`config.mk`:
```
export PLATFORM = ihp-sg13g2
export DESIGN_NAME = baud_rate_gen_prog_flat
export DESIGN_NICKNAME = d
export VERILOG_FILES = /design/src/rtl/baud_rate_gen_prog_pkg.sv /design/src/rtl/baud_rate_gen_prog_if.sv /design/src/rtl/baud_rate_gen_prog_mod_counter.sv /design/src/rtl/baud_rate_gen_prog.sv /design/src/flat_wrapper.sv
export SDC_FILE = /design/constraint.sdc
export NUM_CORES = 1
export LEC_CHECK = 0
export BUFFER_PORTS_ARGS = -buffer_cell sg13g2_buf_4
export CORE_MARGIN = 20
export CORE_UTILIZATION = 25
export CTS_CLUSTER_SIZE = 6
export DETAILED_ROUTE_END_ITERATION = 6
export PLACE_DENSITY = 0.53
export REMOVE_ABC_BUFFERS = 1
export SYNTH_ARGS = -nofsm -noshare
export SYNTH_HDL_FRONTEND = slang
export SYNTH_SLANG_ARGS = --single-unit
export TNS_END_PERCENT = 5
```
`constraint.sdc`:
```
create_clock -name i_clk -period 1.75 [get_ports i_clk]
set_input_delay 0.525 -clock i_clk [delete_from_list [all_inputs] [get_ports i_clk]]
set_output_delay 0.525 -clock i_clk [all_outputs]
set_load 0.03 [all_outputs]
```
`src/rtl/baud_rate_gen_prog_pkg.sv`:
```
// -----------------------------------------------------------------------------
// baud_pkg
// Shared defaults for the programmable baud tick generator.
//   NB_DIV      : width of the divisor and the period counter
//   NB_OS       : width of the oversample counter
//   NB_FRAC     : width of the fractional divisor (BAUD_GEN_FRAC_EN builds)
//   OVERSAMPLE  : o_tick periods per o_bit_tick
//   MIN_DIV     : smallest divisor ever applied; smaller loads are clamped
//   DEFAULT_DIV : divisor active after reset (50 MHz, 19200 baud, x16)
// -----------------------------------------------------------------------------
package baud_pkg;

    localparam int NB_DIV      = 16;
    localparam int NB_OS       = 4;
    localparam int NB_FRAC     = 4;
    localparam int OVERSAMPLE  = 16;
    localparam int MIN_DIV     = 2;
    localparam int DEFAULT_DIV = 163;

endpackage : baud_pkg

```
`src/rtl/baud_rate_gen_prog_if.sv`:
```
// -----------------------------------------------------------------------------
// baud_rate_gen_prog_if
// Configuration and tick bundle between the config register block (master)
// and the baud generator (slave).
//   i_enable     : run when high; low clears counters and suppresses ticks
//   i_div        : new divisor value
//   i_div_load   : one-cycle strobe capturing i_div
//   i_frac       : fractional divisor, only when BAUD_GEN_FRAC_EN is defined
//   o_div_ack    : one-cycle pulse when a loaded divisor becomes active
//   o_div_active : divisor currently applied
//   o_tick       : oversample tick, one cycle wide
//   o_bit_tick   : bit tick, one cycle wide, coincident with an o_tick
// Optional feature macro: BAUD_GEN_FRAC_EN
// -----------------------------------------------------------------------------
interface baud_rate_gen_prog_if #(
    parameter int NB_DIV  = baud_pkg::NB_DIV
`ifdef BAUD_GEN_FRAC_EN
    ,
    parameter int NB_FRAC = baud_pkg::NB_FRAC
`endif
);

    logic              i_enable;
    logic [NB_DIV-1:0] i_div;
    logic              i_div_load;
`ifdef BAUD_GEN_FRAC_EN
    logic [NB_FRAC-1:0] i_frac;
`endif
    logic              o_div_ack;
    logic [NB_DIV-1:0] o_div_active;
    logic              o_tick;
    logic              o_bit_tick;

`ifdef BAUD_GEN_FRAC_EN
    modport master (
        output i_enable, i_div, i_div_load, i_frac,
        input  o_div_ack, o_div_active, o_tick, o_bit_tick
    );

    modport slave (
        input  i_enable, i_div, i_div_load, i_frac,
        output o_div_ack, o_div_active, o_tick, o_bit_tick
    );
`else
    modport master (
        output i_enable, i_div, i_div_load,
        input  o_div_ack, o_div_active, o_tick, o_bit_tick
    );

    modport slave (
        input  i_enable, i_div, i_div_load,
        output o_div_ack, o_div_active, o_tick, o_bit_tick
    );
`endif

endinterface : baud_rate_gen_prog_if

```
`src/rtl/baud_rate_gen_prog_mod_counter.sv`:
```
// -----------------------------------------------------------------------------
// mod_counter
// Counter that runs 0..last and wraps back to 0, with a runtime terminal value.
//   clk    : clock, rising edge
//   reset  : synchronous active-high reset
//   clear  : synchronous clear to 0 (lower priority than reset)
//   enable : advance by one when high
//   last   : terminal count (modulus - 1)
//   wrap   : high in the cycle the counter sits at 'last' while enabled
// -----------------------------------------------------------------------------
module mod_counter #(
    parameter int WIDTH = 16
) (
    input  logic             clk,
    input  logic             reset,
    input  logic             clear,
    input  logic             enable,
    input  logic [WIDTH-1:0] last,
    output logic             wrap
);

    logic [WIDTH-1:0] count;

    assign wrap = enable && (count == last);

    always_ff @(posedge clk) begin
        if (reset || clear) begin
            count <= '0;
        end else if (enable) begin
            count <= wrap ? '0 : count + WIDTH'(1);
        end
    end

endmodule : mod_counter

```
`src/rtl/baud_rate_gen_prog.sv`:
```
// -----------------------------------------------------------------------------
// baud_rate_gen_prog
// Runtime-programmable baud tick generator for the UART TX/RX path.
//   i_clk   : clock, rising edge
//   i_reset : synchronous active-high reset
//   bus     : baud_rate_gen_prog_if.slave (enable, divisor load/ack, ticks)
// The period counter produces one o_tick every o_div_active cycles; the
// oversample counter marks every OVERSAMPLE-th tick with o_bit_tick.
// A loaded divisor waits in a pending register and takes effect only at a
// period boundary (or immediately while disabled), so a period is never cut.
// Optional feature macro: BAUD_GEN_FRAC_EN adds a fractional divisor that
// stretches selected periods by one cycle.
// -----------------------------------------------------------------------------
module baud_rate_gen_prog #(
    parameter int NB_DIV      = baud_pkg::NB_DIV,
    parameter int DEFAULT_DIV = baud_pkg::DEFAULT_DIV,
    parameter int OVERSAMPLE  = baud_pkg::OVERSAMPLE,
`ifdef BAUD_GEN_FRAC_EN
    parameter int NB_OS       = baud_pkg::NB_OS,
    parameter int NB_FRAC     = baud_pkg::NB_FRAC
`else
    parameter int NB_OS       = baud_pkg::NB_OS
`endif
) (
    input logic                 i_clk,
    input logic                 i_reset,
    baud_rate_gen_prog_if.slave bus
);

    localparam logic [NB_DIV-1:0] DIV_RESET = NB_DIV'(DEFAULT_DIV);
    localparam logic [NB_DIV-1:0] DIV_MIN   = NB_DIV'(baud_pkg::MIN_DIV);
    localparam logic [NB_OS-1:0]  OS_LAST   = NB_OS'(OVERSAMPLE - 1);

    logic [NB_DIV-1:0] div_cur;
    logic [NB_DIV-1:0] div_pend;
    logic              pend_valid;
    logic              apply_q;
    logic [NB_DIV-1:0] load_val;
    logic [NB_DIV-1:0] apply_val;
    logic [NB_DIV-1:0] period_last;
    logic              period_wrap;
    logic              os_wrap;
    logic              apply_edge;
    logic              do_apply;
    logic              extend;

    // Divisors below the minimum would give a degenerate counter, so they
    // are clamped on capture.
    always_comb begin
        load_val = bus.i_div;
        if (bus.i_div < DIV_MIN) begin
            load_val = DIV_MIN;
        end
    end

    // A divisor may change only where the period counter is at 0 anyway:
    // at a wrap, or on any edge while disabled. A load arriving on that
    // same edge is applied directly instead of going through pending.
    always_comb begin
        apply_edge = period_wrap || !bus.i_enable;
        do_apply   = apply_edge && (pend_valid || bus.i_div_load);
        apply_val  = bus.i_div_load ? load_val : div_pend;
    end

    // Terminal count of the period counter; a fractional carry adds one.
    assign period_last = div_cur - NB_DIV'(1) + {{(NB_DIV-1){1'b0}}, extend};

    mod_counter #(
        .WIDTH (NB_DIV)
    ) u_period_cnt (
        .clk    (i_clk),
        .reset  (i_reset),
        .clear  (!bus.i_enable),
        .enable (bus.i_enable),
        .last   (period_last),
        .wrap   (period_wrap)
    );

    mod_counter #(
        .WIDTH (NB_OS)
    ) u_os_cnt (
        .clk    (i_clk),
        .reset  (i_reset),
        .clear  (!bus.i_enable),
        .enable (period_wrap),
        .last   (OS_LAST),
        .wrap   (os_wrap)
    );

    // Divisor bookkeeping and registered outputs. div_cur steers the counter
    // from the application edge onward; the visible o_div_active and the ack
    // pulse follow one cycle later so they always appear together.
    always_ff @(posedge i_clk) begin
        if (i_reset) begin
            div_cur          <= DIV_RESET;
            div_pend         <= DIV_RESET;
            pend_valid       <= 1'b0;
            apply_q          <= 1'b0;
            bus.o_div_active <= DIV_RESET;
            bus.o_div_ack    <= 1'b0;
            bus.o_tick       <= 1'b0;
            bus.o_bit_tick   <= 1'b0;
        end else begin
            apply_q          <= do_apply;
            bus.o_div_ack    <= apply_q;
            bus.o_div_active <= div_cur;
            bus.o_tick       <= period_wrap;
            bus.o_bit_tick   <= os_wrap;
            if (do_apply) begin
                div_cur    <= apply_val;
                pend_valid <= 1'b0;
            end else if (bus.i_div_load) begin
                div_pend   <= load_val;
                pend_valid <= 1'b1;
            end
        end
    end

`ifdef BAUD_GEN_FRAC_EN
    logic [NB_FRAC-1:0] frac_cur;
    logic [NB_FRAC-1:0] frac_pend;
    logic [NB_FRAC-1:0] frac_acc;
    logic [NB_FRAC:0]   frac_sum;

    assign frac_sum = {1'b0, frac_acc} + {1'b0, frac_cur};

    // The fraction travels with the divisor through the same pending path.
    // Each wrap accumulates it; a carry stretches the following period.
    always_ff @(posedge i_clk) begin
        if (i_reset) begin
            frac_cur  <= '0;
            frac_pend <= '0;
            frac_acc  <= '0;
            extend    <= 1'b0;
        end else begin
            if (do_apply) begin
                frac_cur <= bus.i_div_load ? bus.i_frac : frac_pend;
            end else if (bus.i_div_load) begin
                frac_pend <= bus.i_frac;
            end
            if (!bus.i_enable) begin
                frac_acc <= '0;
                extend   <= 1'b0;
            end else if (period_wrap) begin
                frac_acc <= frac_sum[NB_FRAC-1:0];
                extend   <= frac_sum[NB_FRAC];
            end
        end
    end
`else
    assign extend = 1'b0;
`endif

endmodule : baud_rate_gen_prog

```
`src/flat_wrapper.sv`:
```
// flat-port wrapper written by rule: the top's interface ports become plain ports
module baud_rate_gen_prog_flat 
#(
    parameter int NB_DIV      = baud_pkg::NB_DIV,
    parameter int DEFAULT_DIV = baud_pkg::DEFAULT_DIV,
    parameter int OVERSAMPLE  = baud_pkg::OVERSAMPLE,

    parameter int NB_OS       = baud_pkg::NB_OS

)
  (i_clk, i_reset, bus_i_enable, bus_i_div, bus_i_div_load, bus_o_div_ack, bus_o_div_active, bus_o_tick, bus_o_bit_tick);
  baud_rate_gen_prog_if #(.NB_DIV(NB_DIV)) bus_i ();
  input logic i_clk;
  input logic i_reset;
  input wire logic [$bits(bus_i.i_enable)-1:0] bus_i_enable;
  input wire logic [$bits(bus_i.i_div)-1:0] bus_i_div;
  input wire logic [$bits(bus_i.i_div_load)-1:0] bus_i_div_load;
  output wire logic [$bits(bus_i.o_div_ack)-1:0] bus_o_div_ack;
  output wire logic [$bits(bus_i.o_div_active)-1:0] bus_o_div_active;
  output wire logic [$bits(bus_i.o_tick)-1:0] bus_o_tick;
  output wire logic [$bits(bus_i.o_bit_tick)-1:0] bus_o_bit_tick;
  assign bus_i.i_enable = bus_i_enable;
  assign bus_i.i_div = bus_i_div;
  assign bus_i.i_div_load = bus_i_div_load;
  assign bus_o_div_ack = bus_i.o_div_ack;
  assign bus_o_div_active = bus_i.o_div_active;
  assign bus_o_tick = bus_i.o_tick;
  assign bus_o_bit_tick = bus_i.o_bit_tick;
  baud_rate_gen_prog #(.NB_DIV(NB_DIV), .DEFAULT_DIV(DEFAULT_DIV), .OVERSAMPLE(OVERSAMPLE), .NB_OS(NB_OS)) u_core (.i_clk(i_clk), .i_reset(i_reset), .bus(bus_i));
endmodule
```
Yosys cells after proc, flatten, opt, wreduce, memory -nomap -nowiden
Index checks and enable logic that the tools add are counted.
W data, S select, Z words.

operators by class
  $add $sub $neg = 3
  $lt $le $gt $ge = 1
  equal/unequal tests = 2
  mux-type cells = 4
  reductions and logical operators = 8

operators with widths
  kind                     count
  $mux W16                 3
  $add A16 B1 Y16 const B  1
  $eq A16 B16 Y1           1
  $lt A16 B2 Y1 const B    1
  $sub A16 B1 Y16 const B  1
  $add A4 B1 Y4 const B    1
  $eq A4 B4 Y1 const B     1
  $mux W4                  1
  $logic_and A1 B1 Y1      3
  $logic_or A1 B1 Y1       3
  $reduce_or A2 Y1         1
  $logic_not A1 Y1         1

word-level totals
  bits in registers = 73
  output and inout bits = 19

Depth between registers and ports, before layout
Gate-level depths: netlist (run 1).

  word-level depth = 6
  mapped depth = 9
  mapped depth without buffers = 9

Cells and area by module
From an unflattened synthesis (run 1), not the netlist that was laid out.

second synthesis, totals
  cell total of the unflattened synthesis = 381
  area, all modules = 6,714.5 um^2

modules (own cells, without submodules)
  module                              instances  cells an instance  area an instance (um^2)  sequential area each (um^2)
  baud_rate_gen_prog                  1          238                4,348.5                  2,596.4
  mod_counter at u_core.u_period_cnt  1          115                1,908.7                  783.8
  mod_counter at u_core.u_os_cnt      1          28                 457.2                    196.0

Worst setup path before layout (run 1)
No wires, ideal clock.

  kind = flip-flop to flip-flop
  start point = reg u_core.div_cur[1]
  end point = reg u_core.div_pend[5]
  library setup time = 0.130 ns
  arrival time = 1.499 ns
  data required time = 1.620 ns
  path slack = 0.121 ns
  stages on the path, launching flop included = 10
  path buffers = 1
  path through = dfrbpq_1 nor4_2 nand2_1 nor2_1 mux2_1 nor4_1 a21oi_2 buf_1 nand2_1 nand3_1

between the ends
  cells in the longest elaborated chain, start to end = 5

RTL lines
  what                    RTL line                              RTL
  from (decl)             baud_rate_gen_prog.sv:34              logic [NB_DIV-1:0] div_cur;
  from (signal assigned)  baud_rate_gen_prog.sv:110             div_cur <= apply_val;
  $sub A16 B1 Y16         baud_rate_gen_prog.sv:66              assign period_last = div_cur - NB_DIV'(1) + {{(NB_DIV-1){1'b0}}, extend};
  $eq A16 B16 Y1          baud_rate_gen_prog_mod_counter.sv:24  assign wrap = enable && (count == last);
  $logic_and A1 B1 Y1     baud_rate_gen_prog_mod_counter.sv:24
  $logic_or A1 B1 Y1      baud_rate_gen_prog.sv:60              apply_edge = period_wrap || !bus.i_enable;
  $logic_and A1 B1 Y1     baud_rate_gen_prog.sv:61              do_apply = apply_edge && (pend_valid || bus.i_div_load);
  to (signal assigned)    baud_rate_gen_prog.sv:113             div_pend <= load_val;
  to (decl)               baud_rate_gen_prog.sv:35              logic [NB_DIV-1:0] div_pend;

No other way between the ends.
A chain may end at the register's enable or synchronous reset.

Worst setup path in the final report (run 1)
  start point = reg u_core.div_cur[2]
  end point = reg u_core.div_cur[4]

between the ends
  cells in the longest elaborated chain, start to end = 5

RTL lines
  what                 RTL line
  $sub A16 B1 Y16      baud_rate_gen_prog.sv:66
  $eq A16 B16 Y1       baud_rate_gen_prog_mod_counter.sv:24
  $logic_and A1 B1 Y1  baud_rate_gen_prog_mod_counter.sv:24
  $logic_or A1 B1 Y1   baud_rate_gen_prog.sv:60
  $logic_and A1 B1 Y1  baud_rate_gen_prog.sv:61

No other way between the ends.

==> flow_metrics.tcl, run 1 <==
set metrics [dict create \
    status "complete, but fails checks" \
    failed_checks "max-fanout violations, negative setup slack" \
    pin_count 39 \
    worst_slack_ns -0.0150 \
    vias_per_cell 5.18 \
    clk_root_buffer_cell "buf_8" \
    synth_mux_area_share_pct 1.12 \
    timing_worst_setup_path_type "reg -> reg" \
    maxCapViolations 0 \
    fmax_ghz 0.567 \
    nFillCells 1632 \
    finalPower_w 0.00451 \
    hpwl_microns 9750 \
    nets 564 \
    synth_warnings 1 \
    finalHoldViolCount 0 \
    worst_slew_pin_slew_ns 0.221 \
    routedWlPerCell_microns 22.6 \
    synth_compound_area_share_pct 10.8 \
    syn_avg_cell_area_sq_um 17.4 \
    r2r_slack_ns -0.02 \
    cts_tree "done" \
    final_common_cell "tiehi" \
    detail-route-antenna-nets 0 \
    rsz0062_at_grt "yes" \
    grt_pass1_vias 3023 \
    clk_pin_slew_ns 0.03 \
    drv_fanout 1 \
    wl_microns 12400 \
    period_needed_ns 1.77 \
    required_ns 1.92 \
    drv_slew 0 \
    vdd_ir_drop_max_mv 6.39 \
    hold_path_startpoint "u_core.apply_q" \
    gp_congestion 0.501 \
    grt_max_degree 17 \
    crit_path_end_kind "flip-flop" \
    cts_buffers 17 \
    first_pass_iters 4 \
    drc 0 \
    design.core.area_sq_um 24900 \
    area_delta_synth_final_pct 34.8 \
    synth_xor_xnor_area_share_pct 7.17 \
    setup_viol 8 \
    antenna_found_initial 0 \
    grt_pass1_wl_microns 19100 \
    final_cell_mix "tiehi, dfrbpq_1, buf_1" \
    cts_hold_buf 0 \
    wl_metal3_microns 5940 \
    power_density_nw_per_um2 517 \
    cpPeakStageDelay_ns 0.23 \
    cts.sinks 73 \
    r2r-start "u_core.div_cur[2]" \
    arrival_ns 1.94 \
    finalCritPeriodShare_pct 101 \
    initial_core_util_pct 26.0 \
    vias 2843 \
    leakage_nw 1050 \
    top_layer "Metal4" \
    die_x_microns 201 \
    hold_ws_ns 0.275 \
    path_cells "nor4_2 > nand3_1 > o21ai_1 > nand4_1 > nor4_2 > buf_1 > a21oi_1 > buf_2 > o21ai_1 > o21ai_1" \
    htree_num_levels 4 \
    synth_cells 373 \
    n_tap_cell 0 \
    grtUsageTotal_pct 4.26 \
    die_area_sq_um 40400 \
    overflow 0 \
    cts_buffer_depth 2 \
    synth-seq-cells 73 \
    synth_comb_area_leader "simple AND/OR/NAND/NOR gates" \
    maxSlewHeadroom_pct 91.2 \
    hold_path_depth 1 \
    crit_path_max_fanout 4 \
    drive_gt1_share_pct 15.1 \
    crit_path_start_kind "flip-flop" \
    wl_metal4_microns 63 \
    syn_area_sq_um 6480 \
    yosysSeqAreaShare_pct 55.2 \
    io_buffer_count 38 \
    fin_skew_ns 0.00740 \
    hp-class "reg -> reg" \
    final-instance-count-excl-fill 549 \
    clk_latency_ns 0.30 \
    finalCoreUtilization_pct 35.1 \
    whs_endpoint "u_core.bus.o_div_ack" \
    fp.dieH_microns 201 \
    yosysUniqueCellTypes 31 \
    num_antenna_cells 0 \
    cp_slowest_cell "nor4_2" \
    crit_path_frequent_cell "o21ai_1" \
    placed_cells 514 \
    wirelength_metal2_microns 6400 \
    r2r-end "u_core.div_cur[4]" \
    synth-simple-area-share_pct 22.7 \
    reg2reg_depth 10 \
    rows 41 \
    drt_iter0_drc 85 \
]
-- layer usage --
metal / GRT usage, % / up-vias
Metal5: 0 / -
Metal4: 0 / 0
Metal3: 7.71 / 18
Metal2: 9.51 / 1230
Metal1: - / 1595
-- worst max path at each step --
| stage | start | to | slack [ns] | cells after the start |
|---|---|---|---|---|
| final | u_core.div_cur[2] | u_core.div_cur[4] | -0.02 | 10 |
| after CTS | u_core.div_cur[0] | u_core.u_os_cnt.count[3] | -0.01 | 10 |
| after global routing | u_core.div_cur[9] | u_core.div_cur[4] | -0.15 | 11 |
| after detailed placement | u_core.div_cur[2] | u_core.div_cur[5] | -0.10 | 9 |
| after floorplan | u_core.div_cur[1] | u_core.div_pend[10] | 0.07 | 8 |
| after global placement | u_core.div_cur[1] | u_core.div_pend[2] | -0.02 | 10 |
-- stage by stage --
stage | instance area [sq um] | setup TNS (ns) | setup WS (ns)
after floorplan | 6890 | 0 | 0.0677
after global placement | 7800 | -0.157 | -0.0214
after detailed placement | 7800 | -1.85 | -0.102
after CTS | 8650 | -0.0134 | -0.0134
after global routing | 8740 | -3.11 | -0.154
final | 8740 | -0.0615 | -0.0150
-- worst max-delay path: cells and delay by family (launching register included) --
kind	cells	cell delay [ns]
compound gates	4	0.44
simple gates	4	0.75
flops	1	0.20
buf+inv	2	0.26
-- what timing repair did --
| item | 4_1_cts | 5_1_grt |
|---|---|---|
| gates resized for setup | 6 | 13 |
| setup buffers | 5 | 6 |
| setup endpoints to repair | 41 | 51 |
| pin swaps | 5 | 12 |
-- synthesized netlist by cell type (all sizes together) --
| master | n | area, sq um |
|---|---|---|
| or3 | 3 | 38.1 |
| nor2b | 16 | 145 |
| a21oi | 33 | 310 |
| and3 | 2 | 25.4 |
| buf | 13 | 109 |
| mux2 | 4 | 72.6 |
| or4 | 1 | 14.5 |
| inv | 15 | 81.6 |
| nor3 | 5 | 45.4 |
| nand4 | 6 | 65.3 |
| nor2 | 27 | 196 |
| dfrbpq | 73 | 3580 |
| and4 | 2 | 29.0 |
| xnor2 | 19 | 276 |
| o21ai | 34 | 308 |
| nand3b | 6 | 76.2 |
| nand2b | 22 | 200 |
| xor2 | 13 | 189 |
| a221oi | 1 | 14.5 |
| or2 | 3 | 27.2 |
| tiehi | 1 | 7.26 |
| and2 | 17 | 154 |
| a22oi | 5 | 54.2 |
| nor4 | 9 | 131 |
| nand3 | 10 | 90.7 |
| nand2 | 32 | 232 |
| a21o | 1 | 12.7 |
-- final cells by class --
class | instances | area (sq um) | area share (%)
multi-input cells | 271 | 2740 | 31.4
flip-flops and latches | 73 | 3580 | 41.0
tie cells | 73 | 530 | 6.06
inverters | 15 | 83.5 | 0.955
clock buffers | 17 | 749 | 8.58
repair buffers | 93 | 1010 | 11.5
clock inverters | 7 | 38.1 | 0.436
-- cells by family (layout without fill, tap and decap cells) --
logic type,after synthesis,after routing
buf+inv,28,132
flops,73,73
compound gates,74,74
mux,4,4
simple gates,161,161
xor+xnor,32,32
other cells,1,73
-- power breakdown --
| part | switching (W) | internal [W] |
|---|---|---|
| Clock | 0.000577 | 0.00138 |
| Combinational | 0.000139 | 0.000107 |
| Sequential | 0.0000204 | 0.00229 |
| Total | 0.000737 | 0.00378 |
-- state kept, by name (all words and copies together), names as in the netlist --
name                       cells
u_core.u_os_cnt.count          4
u_core.u_period_cnt.count     16
u_core.div_pend               16
u_core.bus.o_div_ack           1
u_core.div_cur                16
u_core.bus.o_tick              1
u_core.apply_q                 1
u_core.bus.o_bit_tick          1
u_core.bus.o_div_active       16
u_core.pend_valid              1
(Power assumes the default switching activity.)
==> run 2: changes to the inputs <==
--- a/config.mk
+++ b/config.mk
@@ -10,6 +10,7 @@
 export CORE_UTILIZATION = 25
 export CTS_CLUSTER_SIZE = 6
 export DETAILED_ROUTE_END_ITERATION = 6
+export GPL_TIMING_DRIVEN = 0
 export PLACE_DENSITY = 0.53
 export REMOVE_ABC_BUFFERS = 1
 export SYNTH_ARGS = -nofsm -noshare
==> run 2 against run 1 <==
Net effect:
- sequential power about the same
- maximum frequency down 7.0%
- hold slack worse by 0.011 ns
- largest cell class unchanged
- setup slack worse by 0.13 ns
- the flow still finishes with violations (max-fanout violations, negative setup slack)
- final area up 1.2%
- sequential cell count unchanged
- via count up 1.7%
- count of clock-buffer cells in the layout unchanged
- clock power about the same
==> flow_metrics.tcl, run 2 (synthesis results as in run 1) <==
set metrics [dict create \
    drc 0 \
    die_x_microns 201 \
    multiInputGateArea_sq_um 2770 \
    failed_checks "max-fanout violations, negative setup slack" \
    grtUsageTotal_pct 4.23 \
    timing_worst_setup_path_type "reg -> reg" \
    power_density_nw_per_um2 511 \
    maxCapViolations 0 \
    timing.setup.tns_ns -3.05 \
    required_ns 1.91 \
    wl_microns 12400 \
    final_cell_mix "tiehi, dfrbpq_1, buf_4" \
    cp_slowest_cell "dfrbpq_2" \
    die_area_sq_um 40400 \
    hp-class "reg -> reg" \
    cp_top_family "simple AND/OR/NAND/NOR gates" \
    crit_path_end_kind "flip-flop" \
    cpPeakStageDelay_ns 0.22 \
    drive_gt1_share_pct 17.3 \
    grt_pass1_vias 3053 \
    final_common_cell "tiehi" \
    hpwl_microns 9550 \
    fin_skew_ns 0.00452 \
    nFillCells 1588 \
    overflow 0 \
    grt_max_degree 17 \
    cts_buffers 17 \
    nets 563 \
    vias 2890 \
    drt_iter0_drc 115 \
    routedWlPerCell_microns 22.6 \
    seqCellArea_sq_um 3590 \
    drv_slew 0 \
    crit_path_start_kind "flip-flop" \
    path_buf_inv 5 \
    design.core.area_sq_um 24900 \
    fmax_ghz 0.527 \
    rsz0062_at_grt "yes" \
    cts_tree "done" \
    cts_buffer_depth 2 \
    grt_pass1_wl_microns 19000 \
    first_pass_iters 4 \
    antenna_found_initial 0 \
    period_needed_ns 1.90 \
    n_tap_cell 0 \
    rows 41 \
    vias_per_cell 5.27 \
    vdd_ir_drop_max_mv 4.38 \
    maxSlewHeadroom_pct 91.1 \
    status "complete, but fails checks" \
    cts.sinks 73 \
    worst_slack_ns -0.148 \
    worst_slew_pin_slew_ns 0.222 \
    leakage_nw 1060 \
    arrival_ns 2.06 \
    path_cells "nor4_2 > buf_1 > nand3_1 > xnor2_1 > nand4_1 > buf_2 > nor4_2 > buf_2 > a21oi_2 > or3_1 > buf_8 > inv_4 > a22oi_1" \
    hold_ws_ns 0.264 \
    placed_cells 495 \
    clk_latency_ns 0.29 \
    detail-route-antenna-nets 0 \
    fin_area_sq_um 8850 \
    initial_core_util_pct 26.0 \
    finalCritPeriodShare_pct 108 \
    clk_pin_slew_ns 0.03 \
    crit_path_max_fanout 8 \
    area_delta_synth_final_pct 36.5 \
    finalHoldViolCount 0 \
    io_buffer_count 38 \
    pin_count 39 \
    place_area_sq_um 7630 \
    setup_viol 33 \
    clk_root_buffer_cell "buf_8" \
    cts_hold_buf 0 \
    fp.dieH_microns 201 \
    htree_num_levels 4 \
    finalCoreUtilization_pct 35.5 \
    drv_fanout 1 \
    gp_congestion 0.504 \
    num_antenna_cells 0 \
    final-instance-count-excl-fill 548 \
]
[run 2: cell types whose count changed in the layout (fill, tap and decap cells not counted), sizes merged]
| cell | before | now |
|---|---|---|
| buf | 110 | 109 |
[run 2: metal layers]
metal	up-vias	track usage, %	routed length (microns)
Metal1	1594	-	-
Metal2	1260	9.73	6330
Metal3	36	7.30	5770
Metal4	0	0.144	296
Metal5	-	0	0
[run 2: worst paths after layout]
kind	startpoint	end	slack [ns]	depth (start not counted)
setup / recovery	u_core.div_cur[4]	u_core.div_cur[1]	-0.15	13
hold / removal	u_core.apply_q	u_core.bus.o_div_ack	0.26	1
setup reg to reg	u_core.div_cur[4]	u_core.div_cur[1]	-0.15	13
hold reg to reg	u_core.apply_q	u_core.bus.o_div_ack	0.26	1
[run 2: through the flow]
step	total power, W	setup WS, ns
finish	0.00452	-0.148
global route	0.00465	-0.232
global placement	0.00254	-0.400
detailed placement	0.00256	-0.681
floorplan	0.00245	0.0677
CTS	0.00455	-0.105
[run 2: timing repair]
action,CTS,global route
endpoints found under the setup margin,53,53
pin swaps,28,14
setup buffers,23,7
cloned,0,0
resized for setup,30,16
[run 2: report_power, final]
group | internal (W) | total (W) | switching [W]
logic | 0.000119 | 0.000260 | 0.000141
clock network | 0.00138 | 0.00194 | 0.000563
registers | 0.00229 | 0.00232 | 0.0000238
total | 0.00379 | 0.00452 | 0.000728
[run 2: final cells by class]
type / count / area share [%]
flip-flops and latches: 73 / 40.6
multi-input cells: 271 / 31.3
repair buffers: 92 / 12.2
clock buffers: 17 / 8.47
tie cells: 73 / 5.99
inverters: 15 / 0.985
clock inverters: 7 / 0.431
[run 2: worst reg2reg max path: stages (launching register included)]
cell and delay (ns):
dfrbpq_2 0.22, nor4_2 0.21, buf_1 0.13, nand3_1 0.10, xnor2_1 0.11, nand4_1 0.15
buf_2 0.12, nor4_2 0.11, buf_2 0.13, a21oi_2 0.07, or3_1 0.21, buf_8 0.12
inv_4 0.03, a22oi_1 0.05
==> run 3: changes to the inputs <==
--- a/config.mk
+++ b/config.mk
@@ -5,13 +5,14 @@
 export SDC_FILE = /design/constraint.sdc
 export NUM_CORES = 1
 export LEC_CHECK = 0
+export ABC_CLOCK_PERIOD_IN_PS = 2100
 export BUFFER_PORTS_ARGS = -buffer_cell sg13g2_buf_4
 export CORE_MARGIN = 20
-export CORE_UTILIZATION = 25
+export CORE_UTILIZATION = 58
 export CTS_CLUSTER_SIZE = 6
 export DETAILED_ROUTE_END_ITERATION = 6
 export GPL_TIMING_DRIVEN = 0
-export PLACE_DENSITY = 0.53
+export PLACE_DENSITY = 0.92
 export REMOVE_ABC_BUFFERS = 1
 export SYNTH_ARGS = -nofsm -noshare
 export SYNTH_HDL_FRONTEND = slang
==> constraint.sdc (replaced) <==
create_clock -name i_clk -period 2.1 [get_ports i_clk]
set_input_delay 0.63 -clock i_clk [delete_from_list [all_inputs] [get_ports i_clk]]
set_output_delay 0.63 -clock i_clk [all_outputs]
set_load 0.03 [all_outputs]
==> run 3 against run 2 <==
Net effect:
- the run ends with max-fanout violations unresolved
- critical path depth decreased by 2
- maximum frequency down 3.7%
- hold slack worse by 0.0046 ns
- core utilization increased by 41 points
- sequential share of layout area rose by 3.3 points
- via count is 6.5% higher
- clock skew grew 0.00069 ns
- clock power decreased by 51%
- non-clock buffer count shrank 22
- critical path type unchanged
- largest cell class unchanged
- highest routed layer unchanged
==> flow_metrics.tcl, run 3 (synthesis results as in run 1) <==
set metrics [dict create \
    grtUsageTotal_pct 7.90 \
    cts_hold_buf 0 \
    crit_path_end_kind "flip-flop" \
    drt_iter0_drc 223 \
    grt_pass1_vias 2896 \
    worst_slew_pin_slew_ns 0.249 \
    drc 0 \
    wl_microns 12000 \
    drv_slew 0 \
    antenna_found_initial 0 \
    maxCapViolations 0 \
    leakage_nw 214 \
    hold_path_startpoint "u_core.apply_q" \
    detail-route-antenna-nets 0 \
    design.core.area_sq_um 10700 \
    num_antenna_cells 0 \
    r2r-end "u_core.div_cur[7]" \
    nets 541 \
    crit_path_start_kind "flip-flop" \
    clk_root_buffer_cell "buf_4" \
    routedWlPerCell_microns 22.8 \
    clk_latency_ns 0.34 \
    io_buffer_count 38 \
    cp_top_family "simple AND/OR/NAND/NOR gates" \
    fin_skew_ns 0.00520 \
    r2r_slack_ns 0.13 \
    clk_pin_slew_ns 0.03 \
    arrival_ns 2.18 \
    finalCritPeriodShare_pct 93.9 \
    cp_slowest_cell "nor4_2" \
    maxSlewHeadroom_pct 90.1 \
    whs_endpoint "u_core.bus.o_div_ack" \
    r2r-start "u_core.div_cur[2]" \
    overflow 0 \
    cts_buffer_depth 2 \
    gp_congestion 0.518 \
    vdd_ir_drop_max_mv 4.03 \
    drv_fanout 1 \
    htree_num_levels 4 \
    cts.sinks 73 \
    reg2reg_depth 11 \
    die_area_sq_um 21200 \
    hp-class "reg -> reg" \
    status "complete, but fails checks" \
    pin_count 39 \
    timing_worst_setup_path_type "reg -> reg" \
    first_pass_iters 4 \
    cpPeakStageDelay_ns 0.23 \
    drive_gt1_share_pct 13.5 \
    n_tap_cell 0 \
    hold_path_depth 1 \
    initial_core_util_pct 60.4 \
    area_delta_synth_final_pct 25.9 \
    final_cell_mix "tiehi, dfrbpq_1, buf_4" \
    finalHoldViolCount 0 \
    fmax_ghz 0.507 \
    path_buf_inv 3 \
    path_cells "nor4_2 > nand3_1 > buf_1 > mux2_1 > nand3b_1 > a21oi_2 > a21oi_2 > or3_1 > buf_1 > inv_2 > a22oi_1" \
    grt_max_degree 17 \
    crit_path_max_fanout 8 \
    grt_pass1_wl_microns 18900 \
    cts_tree "done" \
    vias 3079 \
    cts_buffers 17 \
    final_common_cell "tiehi" \
    rows 27 \
    period_needed_ns 1.97 \
    die_x_microns 146 \
    vias_per_cell 5.85 \
    required_ns 2.31 \
    finalPower_w 0.00308 \
    power_density_nw_per_um2 377 \
    failed_checks "max-fanout violations" \
    fp.dieH_microns 146 \
    setup_viol 0 \
    hpwl_microns 8790 \
    timing.setup.tns_ns 0 \
]
==> run 3: cell count changes in the layout (fill, tap and decap cells not counted), sizes merged <==
cell	delta
buf	-22
==> run 3: through the flow <==
step | instances | area [sq um] | worst slack (ns) | hold slack (ns) | utilization [%]
finish | 526 | 8160 | 0.128 | 0.259 | 76.1
global route | 526 | 8160 | -0.00822 | 0.272 | 76.1
CTS | 520 | 8090 | -0.00326 | 0.260 | 75.4
detailed placement | 494 | 7620 | -0.369 | 0.251 | 71.0
global placement | 470 | 7450 | 0.0535 | 0.254 | 69.4
floorplan | 432 | 6890 | 0.418 | 0.243 | -
==> run 3: how the worst max path moves through the flow <==
stage / start / to / slack (ns) / cells past startpoint
after floorplan: u_core.div_cur[1] / u_core.div_pend[10] / 0.42 / 8
after global placement: u_core.div_cur[2] / u_core.div_cur[1] / 0.05 / 8
after detailed placement: i_reset / u_core.div_cur[7] / -0.37 / 11
after CTS: u_core.div_cur[1] / u_core.div_cur[7] / -0.003 / 10
after global routing: u_core.div_cur[1] / u_core.div_cur[1] / -0.008 / 11
final: u_core.div_cur[2] / u_core.div_cur[7] / 0.13 / 11
==> run 3: cell type report <==
type                            instances  area (sq um)
Fill cell                             448          2570
Clock inverter                          7          38.1
Clock buffer                           17           392
Tie cell                               73           530
Sequential cell                        73          3580
Timing Repair Buffer                   70           809
Inverter                               15          83.5
Multi-Input combinational cell        271          2730
==> run 3: timing repair <==
item | CTS | global route
pin swaps | 2 | 6
gates cloned | 0 | 0
endpoints found under the setup margin | 16 | 30
resized for setup | 6 | 7
setup buffers | 2 | 6
==> run 3: report_power, final <==
group          switching [W]  total (W)  internal, W
clock network       0.000371   0.000955     0.000584
logic               0.000112   0.000194    0.0000816
registers          0.0000231    0.00193      0.00191
==> run 3: worst register-to-register path, delay by kind of cell (launching register included) <==
kind	cells	stage delay (ns)
and+or+nand+nor	4	0.78
buffers and inverters	3	0.37
AOI/OAI and AO/OA	3	0.35
muxes	1	0.12
DFF	1	0.22
==> run 3: routing by layer <==
metal	GRT usage (%)	vias up	routed length, microns
Metal5	0	-	0
Metal4	0.476	0	919
Metal3	11.1	159	4660
Metal2	21.4	1367	6420
Metal1	-	1553	-
